==> src/rtl/cacheline_adaptor.sv <==
// Cache-line <-> memory-burst adaptor: a full-line read/write becomes BEATS narrow beats, beat 0 least significant.
// Latency: BEATS+2 cycles request-to-resp with no gaps; beat gaps (burst_resp_i=0) simply stall the counter.
module cacheline_adaptor #(
    parameter int LINE_WIDTH  = 256,
    parameter int BURST_WIDTH = 64,
    parameter int ADDR_WIDTH  = 32
) (
    input  logic                   clk,
    input  logic                   rst,
    input  logic                   line_read_i,
    input  logic                   line_write_i,
    input  logic [ADDR_WIDTH-1:0]  line_addr_i,
    input  logic [LINE_WIDTH-1:0]  line_i,
    output logic [LINE_WIDTH-1:0]  line_o,
    output logic                   line_resp_o,
    output logic                   burst_read_o,
    output logic                   burst_write_o,
    output logic [ADDR_WIDTH-1:0]  burst_addr_o,
    output logic [BURST_WIDTH-1:0] burst_o,
    input  logic [BURST_WIDTH-1:0] burst_i,
    input  logic                   burst_resp_i
);

    localparam int BEATS = LINE_WIDTH / BURST_WIDTH;
    localparam int CW    = $clog2(BEATS);
    localparam logic [ADDR_WIDTH-1:0] ALIGN_MASK = ~ADDR_WIDTH'(LINE_WIDTH / 8 - 1);

    localparam logic [1:0] IDLE  = 2'd0;
    localparam logic [1:0] READ  = 2'd1;
    localparam logic [1:0] WRITE = 2'd2;
    localparam logic [1:0] DONE  = 2'd3;

    logic [1:0]            state;
    logic [CW-1:0]         count;
    logic [LINE_WIDTH-1:0] wbuf;
    logic [LINE_WIDTH-1:0] line_q;
    logic [ADDR_WIDTH-1:0] addr_q;
    logic                  last_beat;

    assign last_beat = burst_resp_i && (count == CW'(BEATS - 1));

    always_ff @(posedge clk or posedge rst) begin
        if (rst) begin
            state  <= IDLE;
            count  <= '0;
            wbuf   <= '0;
            line_q <= '0;
            addr_q <= '0;
        end else begin
            case (state)
                IDLE: begin
                    // Write has priority when both requests arrive together.
                    if (line_write_i) begin
                        wbuf   <= line_i;
                        addr_q <= line_addr_i & ALIGN_MASK;
                        state  <= WRITE;
                    end else if (line_read_i) begin
                        addr_q <= line_addr_i & ALIGN_MASK;
                        state  <= READ;
                    end
                end
                READ: begin
                    if (burst_resp_i) begin
                        for (int b = 0; b < BEATS; b++) begin
                            if (count == CW'(b))
                                line_q[b*BURST_WIDTH +: BURST_WIDTH] <= burst_i;
                        end
                        if (last_beat) begin
                            count <= '0;
                            state <= DONE;
                        end else begin
                            count <= count + CW'(1);
                        end
                    end
                end
                WRITE: begin
                    if (burst_resp_i) begin
                        if (last_beat) begin
                            count <= '0;
                            state <= DONE;
                        end else begin
                            count <= count + CW'(1);
                        end
                    end
                end
                DONE: begin
                    addr_q <= '0;
                    state  <= IDLE;
                end
                default: state <= IDLE;
            endcase
        end
    end

    always_comb begin
        burst_o = '0;
        if (state == WRITE) begin
            for (int b = 0; b < BEATS; b++) begin
                if (count == CW'(b))
                    burst_o = wbuf[b*BURST_WIDTH +: BURST_WIDTH];
            end
        end
    end

    assign burst_read_o  = (state == READ);
    assign burst_write_o = (state == WRITE);
    assign line_resp_o   = (state == DONE);
    assign burst_addr_o  = addr_q;
    assign line_o        = line_q;

endmodule
==> config.mk <==
export PLATFORM = ihp-sg13g2
export DESIGN_NAME = cacheline_adaptor
export DESIGN_NICKNAME = d
export VERILOG_FILES = /design/src/rtl/cacheline_adaptor.sv
export SDC_FILE = /design/constraint.sdc
export NUM_CORES = 1
export LEC_CHECK = 0
export ABC_AREA = 1
export ABC_CLOCK_PERIOD_IN_PS = 12600
export BUFFER_PORTS_ARGS = -buffer_cell sg13g2_buf_2
export CAP_MARGIN = 25
export CORE_ASPECT_RATIO = 1.5
export CORE_MARGIN = 20
export CORE_UTILIZATION = 32
export CTS_BUF_LIST = sg13g2_buf_4
export CTS_CLUSTER_DIAMETER = 120
export CTS_CLUSTER_SIZE = 6
export DETAILED_ROUTE_END_ITERATION = 8
export HOLD_SLACK_MARGIN = 0.12
export PLACE_DENSITY_LB_ADDON = 0.12
export SKIP_LAST_GASP = 1
export SLEW_MARGIN = 5
export SYNTH_ARGS = -nofsm -noshare
export SYNTH_HDL_FRONTEND = slang
export SYNTH_SLANG_ARGS = --single-unit
==> constraint.sdc <==
create_clock -name clk -period 12.6 [get_ports clk]
set_clock_uncertainty 0.1 [all_clocks]
set_input_delay 0.63 -clock clk [delete_from_list [all_inputs] [get_ports clk]]
set_output_delay 0.63 -clock clk [all_outputs]
set_load 0.01 [all_outputs]
After elaboration in Yosys (flattened, before gate mapping)
Index checks and enable logic that the tools add are counted.
{ "word_totals": {"wordCells": 45, "out_inout_bits": 355, "inputBits": 357, "register_bits": 548} }
{ "op_classes": {"eq_ne": 9, "add_sub_neg": 1, "reduce_logical": 13, "mux": 14} }
{ "ops": {"columns": ["cell", "count"], "rows": [
  ["2-to-1 mux 64 bit", 5],
  ["2-to-1 mux 32 bit", 2],
  ["one-hot mux 32 bit (2 select lines)", 1],
  ["AND reduction 3 bit", 5],
  ["2-to-1 mux 2 bit", 5],
  ["equality test 2 bit (second input constant)", 4],
  ["one-hot mux 2 bit (3 select lines)", 1],
  ["AND reduction 2 bit", 3],
  ["equality test 2 x 1 -> 1 bit (second input constant)", 2],
  ["logical NOT 2 bit", 2],
  ["inequality test 2 x 1 -> 1 bit (second input constant)", 2],
  ["inequality test 3 bit (second input constant)", 1],
  ["adder 2 x 1 -> 2 bit (second input constant)", 1],
  ["nonzero test 2 bit", 1],
  ["OR reduction 2 bit", 1],
  ["logical AND 1 bit", 1]
]} }

Depth between registers and ports, before layout
Gate-level depths: netlist of run 1.
{ "depth": {"word_depth": 6, "depth_mapped": 10, "mapped_depth_nobuf": 7} }

Worst setup path after synthesis of run 1
No wires, ideal clock.
{ "synth_path": {"path_type": "register -> output", "start": "register state[1]", "end": "output port burst_o[0]", "stages_incl_launch_ff": 8, "n_path_buf": 3, "arrival_time_ns": 0.823, "setup_slack_ns": 11.047, "t_required_ns": 11.870, "path_cell_list": "dfrbpq_1 buf_16 inv_2 nor2_1 inv_1 buf_2 buf_2 nor2_1"} }
{ "synth_between": {"elab_chain_len": 2} }
{ "synth_lines": {"columns": ["item", "line", "rtl"], "rows": [
  ["from (decl)", "33", "logic [1:0] state;"],
  ["from (signal assigned)", "44", "state <= IDLE;"],
  ["from (signal assigned)", "56", "state <= WRITE;"],
  ["from (signal assigned)", "59", "state <= READ;"],
  ["equality test 2 bit", null, null],
  ["named net burst_write_o", "17", "output logic burst_write_o,"],
  ["2-to-1 mux 64 bit", "97", "if (state == WRITE) begin"],
  ["to (decl)", "19", "output logic [BURST_WIDTH-1:0] burst_o,"]
]} }
The timed path passes the listed nets, and every way through them passes these cells.

Worst setup path after layout of run 1
{ "layout_path": {"start": "register count[1]", "end": "output port burst_o[30]"} }
{ "layout_between": {"elab_chain_len": 6, "word_cells_on_any_way": 9, "cone_classes": "eq/ne (3); mux (5); reduce/logical (1)"} }
{ "layout_lines": {"columns": ["item", "line", "rtl"], "rows": [
  ["from (decl)", "34", "logic [CW-1:0] count;"],
  ["from (signal assigned)", "72", "count <= count + CW'(1);"],
  ["from (signal assigned)", "82", "count <= count + CW'(1);"],
  ["logical NOT 2 bit", "99", "if (count == CW'(b))"],
  ["2-to-1 mux 64 bit (3 in series)", "99", null],
  ["2-to-1 mux 64 bit *", "99", null],
  ["2-to-1 mux 64 bit *", "97", null]
]} }
Every way passes the cells marked *; elsewhere a longest branch is shown, timed or not.

==> impl_metrics.csv, run 1 <==
group,metric,value,unit
pwr,p_leak,5480,nW
sta,fin_hold_ws,0.190,ns
routing,routed_via_density,5.64,
worst_setup_path,r2r_start,"state[0]",
pwr,ir_worst_vdd,1.77,mV
sta,fin_crit_sh,28.3,%
placed_design,dp_cells,3131,
clock_tree,cts_buffers,108,
die,floorplan.initialDensity,32.3,%
clock_tree,insertion_delay,0.55,ns
global_routing,antenna_found_initial,0,
synth,syn-mean-instance-area,19.5,um^2
synth,synth.distinct_cells,26,
global_routing,grt_pass1_vias,21500,
hold_path,min-delay-start,"burst_addr_o[19]",
synth,yosysSeqAreaShare,59.5,%
routing,ant_nets,0,
sta,tns,0,ns
worst_setup_path,cp-end-kind,"output port",
global_routing,grt_max_degree,17,
synth,yosys_warnings,1,
worst_setup_path,slowest_delay,0.26,ns
routing,vias,20000,
sta,worst_pin_slew,0.480,ns
outcome,outcome,"complete, but fails checks",
clock_tree,htree_num_levels,4,
clock_tree,clock-root-buffer,"buf_4",
placed_design,place_ws,9.43,ns
routing,wl_per_cell,35.3,um
layout,diodes,0,
outcome,violations,"fanout limit",
routing,drt_first_pass_iters,4,
sta,hold_violations,0,
layout,final_layout_size_suffix_gt1_share,29.9,%
die,die_area,172000,um^2
hold_path,hp-class,"flop to flop",
placed_design,routabilityCongestion,0.622,
die,core.rowCount,120,
die,die_h,498,um
global_routing,grt_overflow_total,0,
die,core,138000,um^2
sta,setup_viol,0,
clock_tree,cts_tree,"done",
clock_tree,clock_path_buffers,3,
worst_setup_path,crit_top_cell,"buf_1",
worst_setup_path,worst_ep_arrival_time,2.84,ns
synth,ys.flop_type,"dfrbpq_1",
placed_design,portBuffers,701,
layout,layout.nets,3903,
die,dieWidth,345,um
clock_tree,path_clk_slew,0.05,ns
layout,layout.cells.non_filler,3550,
routing,drc,0,
sta,rsz0062_at_grt,"no",
synth,syn_inst,2293,
clock_tree,cts_num_sinks,543,
sta,min_period,3.57,ns
synth,ys_ff_latch,543,
synth,synthesis.area,44700,um^2
die,ios,712,
sta,finalWorstSetupSlack,9.03,ns
worst_setup_path,cpMaxStageDelayCell,"buf_1",
sta,max_slew_margin,80.9,%
layout,area_growth,26.5,%
worst_setup_path,path_cells,"inv_1 > nand2_1 > buf_1 > buf_1 > buf_1 > buf_1 > buf_1 > buf_1 > o21ai_1 > nor2_1 > nor2_1 > buf_2",
sta,max_freq,0.280,GHz
sta,drv_fanout,1,
worst_setup_path,crit_path_start,"count[1]",
global_routing,grt_pass1_wl,175,mm
placed_design,hpwlAfterDp,101,mm
routing,routed_wl,125,mm
routing,first_iter_violations,810,
worst_setup_path,path_class,"flop to output port",
worst_setup_path,path_max_fanout,8,
global_routing,groute.usage.overall,9.14,%
die,nWellTaps,0,
sta,drv_slew,0,
clock_tree,ctsResizeCount,0,
worst_setup_path,startpoint_type,"flop",
pwr,power.density,114,nW/um^2
job,cap_violations,0,
worst_setup_path,cp.required,11.87,ns
layout,final_util,40.9,%
## power breakdown
part | switching, W | internal [W]
Sequential | 0.000280 | 0.00344
Combinational | 0.00114 | 0.000848
Clock | 0.000420 | 0.000330
## critical path: cells and delay by family (launching register included)
| family | cells | cell delay [ns] |
|---|---|---|
| DFF | 1 | 0.24 |
| buffers and inverters | 8 | 1.60 |
| and+or+nand+nor | 3 | 0.34 |
| AOI/OAI and AO/OA | 1 | 0.09 |
## worst paths after layout
path / slack (ns) / end / cells after the start
setup / recovery: 9.03 / burst_o[30] / 12
max in group asynchronous: 9.65 / wbuf[25] / 13
min in group asynchronous: 0.60 / line_o[251] / 3
hold reg to reg: 0.19 / burst_addr_o[19] / 2
setup reg to reg: 9.73 / wbuf[230] / 13
hold / removal: 0.19 / burst_addr_o[19] / 2
## registers in the layout, indices dropped and copies added (netlist names)
name,count
line_o,256
count,2
burst_addr_o,27
state,2
wbuf,256
## kinds of logic (layout without fill, tap and decap cells)
kind of cell              after synthesis  in the layout  share of synthesized area [%]
and+or+nand+nor                       751            751                           12.8
DFF                                   543            543                           59.5
AOI/OAI and AO/OA                     514            514                           12.6
buffers and inverters                 353           1606                           9.75
muxes                                 128            128                           5.20
xor gates and xnor gates                3              3                         0.0975
other                                   1              5                         0.0162
## per-stage QoR
step	instance area [um^2]	power (W)
floorplan	44700	0.00500
global placement	49900	0.00566
detailed placement	49900	0.00570
CTS	54600	0.00648
global route	56500	0.00681
finish	56500	0.00646
## timing repair
| action | CTS | global route |
|---|---|---|
| hold buffers | 184 | 121 |
| setup endpoints to repair | 0 | 0 |
| hold endpoints to repair | 184 | 176 |
| setup buffers | 0 | 0 |
## cells in the mapped netlist (5+ instances only)
| library cell | count | area share [%] |
|---|---|---|
| dfrbpq_1 | 543 | 60 |
| o21ai_1 | 193 | 3.9 |
| nand4_1 | 5 | 0.12 |
| inv_1 | 199 | 2.4 |
| buf_2 | 30 | 0.61 |
| mux2_1 | 128 | 5.2 |
| buf_8 | 38 | 2.0 |
| buf_4 | 48 | 1.6 |
| nor2_2 | 61 | 1.5 |
| nand2_1 | 278 | 4.5 |
| nand3_1 | 5 | 0.10 |
| buf_1 | 7 | 0.11 |
| a21oi_2 | 176 | 5.7 |
| nor2_1 | 393 | 6.4 |
| a21oi_1 | 145 | 2.9 |
| buf_16 | 29 | 2.9 |
## routing by layer
layer   wire (um)  GRT usage, %  vias up  part of all wire (%)
Metal5          0             0        -                     0
Metal1          -             -    10300                     -
Metal2      61800          20.2     9492                    49
Metal4       1610         0.210        0                   1.3
Metal3      62000          16.4      215                    49
## cell usage in the layout (no fill, tap or decap), drive strengths merged
| cell | count |
|---|---|
| buf | 1099 |
| dfrbpq | 543 |
| nor2 | 454 |
| a21oi | 321 |
| dlygate4sd3 | 305 |
| nand2 | 282 |
| inv | 202 |
| o21ai | 193 |
| mux2 | 128 |
| nand3 | 5 |
| nand4 | 5 |
| tielo | 5 |
| nor2b | 3 |
| xnor2 | 2 |
| nand3b | 1 |
| xor2 | 1 |
| nand2b | 1 |
## final cells by class
cell class | count | area (um^2)
Fill cell | 8477 | 81700
Tie cell | 5 | 36.3
Timing Repair Buffer | 1291 | 13400
Clock buffer | 113 | 1640
Sequential cell | 543 | 26600
Clock inverter | 1 | 10.9
Inverter | 201 | 1120
Multi-Input combinational cell | 1396 | 13700
(Power assumes the default switching activity.)
==> run 2: changes to the inputs <==
--- a/config.mk
+++ b/config.mk
@@ -5,8 +5,8 @@
 export SDC_FILE = /design/constraint.sdc
 export NUM_CORES = 1
 export LEC_CHECK = 0
-export ABC_AREA = 1
-export ABC_CLOCK_PERIOD_IN_PS = 12600
+export ABC_AREA = 0
+export ABC_CLOCK_PERIOD_IN_PS = 3300
 export BUFFER_PORTS_ARGS = -buffer_cell sg13g2_buf_2
 export CAP_MARGIN = 25
 export CORE_ASPECT_RATIO = 1.5
==> constraint.sdc (replaced) <==
create_clock -name clk -period 3.3 [get_ports clk]
set_clock_uncertainty 0.1 [all_clocks]
set_input_delay 0.165 -clock clk [delete_from_list [all_inputs] [get_ports clk]]
set_output_delay 0.165 -clock clk [all_outputs]
set_load 0.01 [all_outputs]
==> impl_metrics.csv, run 2 <==
group,metric,value,unit
sta,max_slew_margin,76.2,%
layout,diodes,0,
pwr,p_seq_share,57.4,%
sta,min_period,2.62,ns
sta,worst_pin_slew,0.596,ns
sta,max_freq,0.381,GHz
global_routing,grt_pass1_vias,18400,
routing,vias,17000,
die,die_area,165000,um^2
worst_setup_path,r2r_setup_slack,1.29,ns
routing,routed_via_density,5.59,
clock_tree,cts_num_sinks,543,
pwr,switching_power,0.00509,W
die,core,132000,um^2
synth,yosys_warnings,1,
placed_design,postPlaceCellArea,48000,um^2
die,ios,712,
die,dieWidth,338,um
worst_setup_path,path_max_fanout,8,
die,nWellTaps,0,
synth,synthTopCellsByArea,"dfrbpq_1 (62%), mux2_1 (23%), mux4_1 (5.7%)",
clock_tree,htree_num_levels,4,
placed_design,routabilityCongestion,0.622,
clock_tree,post-cts-setup-buffer-count,0,
layout,layout.nets,3402,
die,core.rowCount,117,
pwr,power.density,367,nW/um^2
synth,synth_top_cell_by_area,"dfrbpq_1",
worst_setup_path,startpoint_type,"flop",
sta,fin_hold_ws,0.219,ns
pwr,p_int,0.0175,W
synth,ys_ff_latch,543,
sta,setup_viol,0,
global_routing,grt_pass1_wl,161,mm
global_routing,grt_max_degree,17,
placed_design,hpwlAfterDp,90.7,mm
sta,tns,0,ns
routing,first_iter_violations,659,
routing,routed_wl,118,mm
global_routing,groute.usage.overall,8.81,%
clock_tree,path_clk_slew,0.04,ns
pwr,p_clk_share,12.5,%
synth,syn-mean-instance-area,31.1,um^2
outcome,violations,"fanout limit",
layout,final_layout_size_suffix_gt1_share,27.5,%
sta,drv_slew,0,
global_routing,antenna_found_initial,0,
synth,synth_most_common_cell,"dfrbpq_1",
synth,synth_top_area_share,62.3,%
die,floorplan.initialDensity,32.4,%
layout,multiInputGateArea,13300,um^2
layout,final_util,46.8,%
clock_tree,insertion_delay,0.53,ns
clock_tree,cts_buffers,109,
layout,layout_common_cells,"dlygate4sd3_1 (733), buf_2 (715), dfrbpq_1 (543)",
pwr,p_leak,4960,nW
synth,ys.flop_type,"dfrbpq_1",
synth,yosysSeqAreaShare,62.3,%
layout,seqCellArea,26600,um^2
global_routing,grt_overflow_total,0,
worst_setup_path,worst_ep_arrival_time,2.36,ns
layout,area_growth,44.4,%
routing,wl_per_cell,38.6,um
sta,fin_crit_sh,79.5,%
job,cap_violations,0,
clock_tree,cts_tree,"done",
sta,rsz0062_at_grt,"no",
clock_tree,clock_path_buffers,3,
routing,ant_nets,0,
die,die_h,487,um
worst_setup_path,path_class,"flop to output port",
synth,synth.distinct_cells,25,
routing,drt_first_pass_iters,6,
sta,hold_violations,0,
pwr,power_frac_comb,30.1,%
clock_tree,clock-root-buffer,"buf_4",
pwr,total_power,0.0226,W
synth,synthesis.area,42700,um^2
pwr,ir_worst_vdd,4.65,mV
hold_path,hp-class,"flop to flop",
layout,final_common_cell,"dlygate4sd3_1",
synth,syn_inst,1371,
synth,synth_common_cells,"dfrbpq_1 (543), mux2_1 (534), and2_1 (87)",
routing,drc,0,
outcome,outcome,"complete, but fails checks",
layout,fill_cells,7284,
placed_design,portBuffers,701,
pwr,p_sw_share,22.5,%
worst_setup_path,cp-end-kind,"output port",
sta,drv_fanout,1,
worst_setup_path,cp.required,3.03,ns
layout,final_cell_area,61600,um^2
## run 2: path summary, 6_finish.rpt
check,from,to,depth (start not counted)
setup / recovery,count[0],burst_o[15],6
hold / removal,line_o[74],line_o[74],1
setup reg to reg,state[0],line_o[61],5
hold reg to reg,line_o[74],line_o[74],1
max in group asynchronous,rst,line_o[183],7
min in group asynchronous,rst,line_o[9],4
## run 2: through the flow
stage	cells	setup WS [ns]
floorplan	1375	0.501
global placement	2201	1.20
detailed placement	2201	1.19
CTS	2782	0.587
global route	3050	0.445
finish	3050	0.678
## run 2: kinds of logic after synthesis
logic type	share of synthesized area (%)
other	0.0170
and+or+nand+nor	2.38
muxes	28.4
buffers and inverters	6.53
DFF	62.3
AOI/OAI and AO/OA	0.323
xor gates and xnor gates	0.0680
## run 2: worst max-delay path, cell delays in order (launching register included)
cell	delay [ns]
dfrbpq_1	0.32
buf_2	0.29
buf_1	0.35
buf_1	0.35
mux4_1	0.32
and2_1	0.10
buf_2	0.09
## run 2: repair_timing
action / in CTS / in global routing
hold buffers: 465 / 268
gates resized for setup: 0 / 0
hold endpoints to repair: 560 / 330
## run 2: power groups by stage
| stage | clock (W) | combinational [W] | sequential [W] |
|---|---|---|---|
| floorplan | 0 | 0.00402 | 0.0130 |
| global placement | 0 | 0.00611 | 0.0131 |
| detailed placement | 0 | 0.00612 | 0.0131 |
| CTS | 0.00288 | 0.00658 | 0.0130 |
| global route | 0.00316 | 0.00733 | 0.0132 |
| finish | 0.00284 | 0.00682 | 0.0130 |
## run 2: metal layers
layer | global-route usage (%) | vias to the layer above | wire length (um)
Metal1 | - | 8806 | -
Metal2 | 19.0 | 8145 | 56800
Metal3 | 16.3 | 91 | 60400
Metal4 | 0.102 | 0 | 540
Metal5 | 0 | - | 0
## run 2: final cells by class
class | count | share of cell area [%]
timing repair buffer | 1657 | 32.4
tie | 5 | 0.0589
multi-input combinational | 723 | 21.6
inverter | 6 | 0.0618
clock inverter | 3 | 0.0441
sequential | 543 | 43.1
clock buffer | 113 | 2.66
==> run 3: changes to the inputs <==
--- a/config.mk
+++ b/config.mk
@@ -5,8 +5,8 @@
 export SDC_FILE = /design/constraint.sdc
 export NUM_CORES = 1
 export LEC_CHECK = 0
-export ABC_AREA = 0
-export ABC_CLOCK_PERIOD_IN_PS = 3300
+export ABC_AREA = 1
+export ABC_CLOCK_PERIOD_IN_PS = 2150
 export BUFFER_PORTS_ARGS = -buffer_cell sg13g2_buf_2
 export CAP_MARGIN = 25
 export CORE_ASPECT_RATIO = 1.5
==> constraint.sdc (replaced) <==
create_clock -name clk -period 2.15 [get_ports clk]
set_clock_uncertainty 0.1 [all_clocks]
set_input_delay 0.1075 -clock clk [delete_from_list [all_inputs] [get_ports clk]]
set_output_delay 0.1075 -clock clk [all_outputs]
set_load 0.01 [all_outputs]
==> impl_metrics.csv, run 3 (synthesis gave the netlist of run 1 again) <==
group,metric,value,unit
sta,max_freq,0.504,GHz
worst_setup_path,r2r_setup_slack,0.17,ns
clock_tree,insertion_delay,0.52,ns
die,floorplan.initialDensity,32.3,%
die,core.rowCount,120,
placed_design,hpwlAfterDp,103,mm
routing,routed_via_density,5.42,
clock_tree,clock-root-buffer,"buf_4",
worst_setup_path,cp.required,2.47,ns
layout,fill_cells,7893,
clock_tree,path_clk_slew,0.05,ns
routing,wl_per_cell,32.6,um
global_routing,grt_overflow_total,0,
sta,setup_viol,0,
die,dieWidth,345,um
die,core,138000,um^2
layout,final_util,47.3,%
worst_setup_path,path_class,"flop to flop",
layout,seqCellArea,26600,um^2
global_routing,antenna_found_initial,3,
hold_path,hold_path_end,"burst_addr_o[17]",
worst_setup_path,reg2reg_to,"wbuf[114]",
pwr,power.density,605,nW/um^2
job,cap_violations,0,
die,ios,712,
layout,layout.nets,4432,
layout,diodes,0,
die,nWellTaps,0,
layout,layout_common_cells,"dlygate4sd3_1 (792), buf_2 (755), dfrbpq_1 (539)",
sta,drv_slew,0,
outcome,outcome,"complete, but fails checks",
global_routing,groute.usage.overall,9.74,%
sta,worst_pin_slew,0.358,ns
sta,drv_fanout,1,
pwr,total_power,0.0395,W
layout,layout.cells.non_filler,4080,
global_routing,grt_max_degree,17,
clock_tree,htree_num_levels,4,
hold_path,hp-class,"flop to flop",
routing,vias,22100,
routing,drt_first_pass_iters,5,
global_routing,grt_pass1_wl,189,mm
routing,first_iter_violations,860,
placed_design,routabilityCongestion,0.625,
sta,fin_crit_sh,92.3,%
routing,routed_wl,133,mm
worst_setup_path,reg2reg_depth,9,
layout,area_growth,46.3,%
layout,final_layout_size_suffix_gt1_share,28.4,%
sta,max_slew_margin,85.7,%
worst_setup_path,crit_path_start,"state[0]",
pwr,ir_worst_vdd,12.4,mV
die,die_h,498,um
layout,multiInputGateArea,13700,um^2
clock_tree,cts_tree,"done",
global_routing,grt_pass1_vias,23800,
worst_setup_path,worst_ep_arrival_time,2.30,ns
die,die_area,172000,um^2
hold_path,holdPathStages,2,
placed_design,portBuffers,701,
sta,min_period,1.98,ns
outcome,violations,"fanout limit",
sta,rsz0062_at_grt,"yes",
worst_setup_path,startpoint_type,"flop",
worst_setup_path,r2r_start,"state[0]",
pwr,p_leak,5130,nW
routing,drc,0,
hold_path,min-delay-start,"burst_addr_o[17]",
layout,final_common_cell,"dlygate4sd3_1",
sta,hold_violations,0,
worst_setup_path,cp-end-kind,"flop",
clock_tree,cts_num_sinks,543,
routing,ant_nets,0,
clock_tree,clock_path_buffers,3,
placed_design,dp_cells,3168,
worst_setup_path,path_max_fanout,8,
clock_tree,cts_buffers,108,
==> run 3: changes by cell type in the layout (fill, tap and decap cells not counted), moves of 64 or more <==
cell	change
mux4_1	-64
a21oi_2	+176
o21ai_1	+185
and2_1	-87
a21oi_1	+139
nor2_2	+64
nand2_1	+275
inv_1	+192
nor2_1	+388
mux2_1	-406
==> run 3: area by class of cell <==
type                       instances  area share (%)
clock buffer                     113            2.51
clock inverter                     2          0.0194
inverter                         201            1.75
multi-input combinational       1396            21.0
sequential                       543            40.7
tie                                5          0.0555
timing repair buffer            1820            33.9
==> run 3: how the worst max path moves through the flow <==
stage | endpoint | slack, ns | cells after the start
after floorplan | burst_addr_o[10] | 0.54 | 1
after global placement | burst_o[43] | 0.45 | 8
after detailed placement | line_o[136] | 0.29 | 9
after CTS | burst_o[45] | 0.004 | 9
after global routing | burst_o[56] | -0.002 | 8
final | wbuf[114] | 0.17 | 9
==> run 3: repair_timing <==
action                                  CTS  global route
hold endpoints to repair                696           435
hold buffers                            658           134
pin swaps                                 2             3
setup buffers                             5             0
gates cloned                              0             0
resized for setup                         8            34
endpoints found under the setup margin   64            62
==> run 3: per-layer routing <==
metal	up-vias	share of wire, %	GRT usage (%)	wire, um
Metal5	-	0.042	0	56
Metal3	251	48	17.0	63700
Metal2	10500	51	22.2	67300
Metal1	11400	-	-	-
Metal4	6	1.4	0.123	1820
==> run 3: stage by stage <==
step	setup TNS, ns	cell area (um^2)	setup WS [ns]	hold slack, ns
2_1_floorplan	0	44700	0.544	0.110
3_3_place_gp	0	50600	0.451	0.176
3_5_place_dp	0	50600	0.286	0.178
4_1_cts	0	63100	0.00361	-0.359
5_1_grt	-0.00300	65400	-0.00185	0.149
6_report	0	65400	0.166	0.189
==> run 3: report_power, final <==
part | switching, W | total, W | internal, W
Sequential | 0.00175 | 0.0219 | 0.0201
Combinational | 0.00688 | 0.0132 | 0.00636
Clock | 0.00245 | 0.00439 | 0.00193
==> run 3: critical path: stages (launching register included) <==
cell	delay, ns
dfrbpq_2	0.28
nor2_2	0.14
nand2_2	0.14
buf_16	0.12
buf_4	0.09
buf_1	0.12
nor2_1	0.07
dlygate4sd3_1	0.38
a21oi_1	0.04
dlygate4sd3_1	0.39
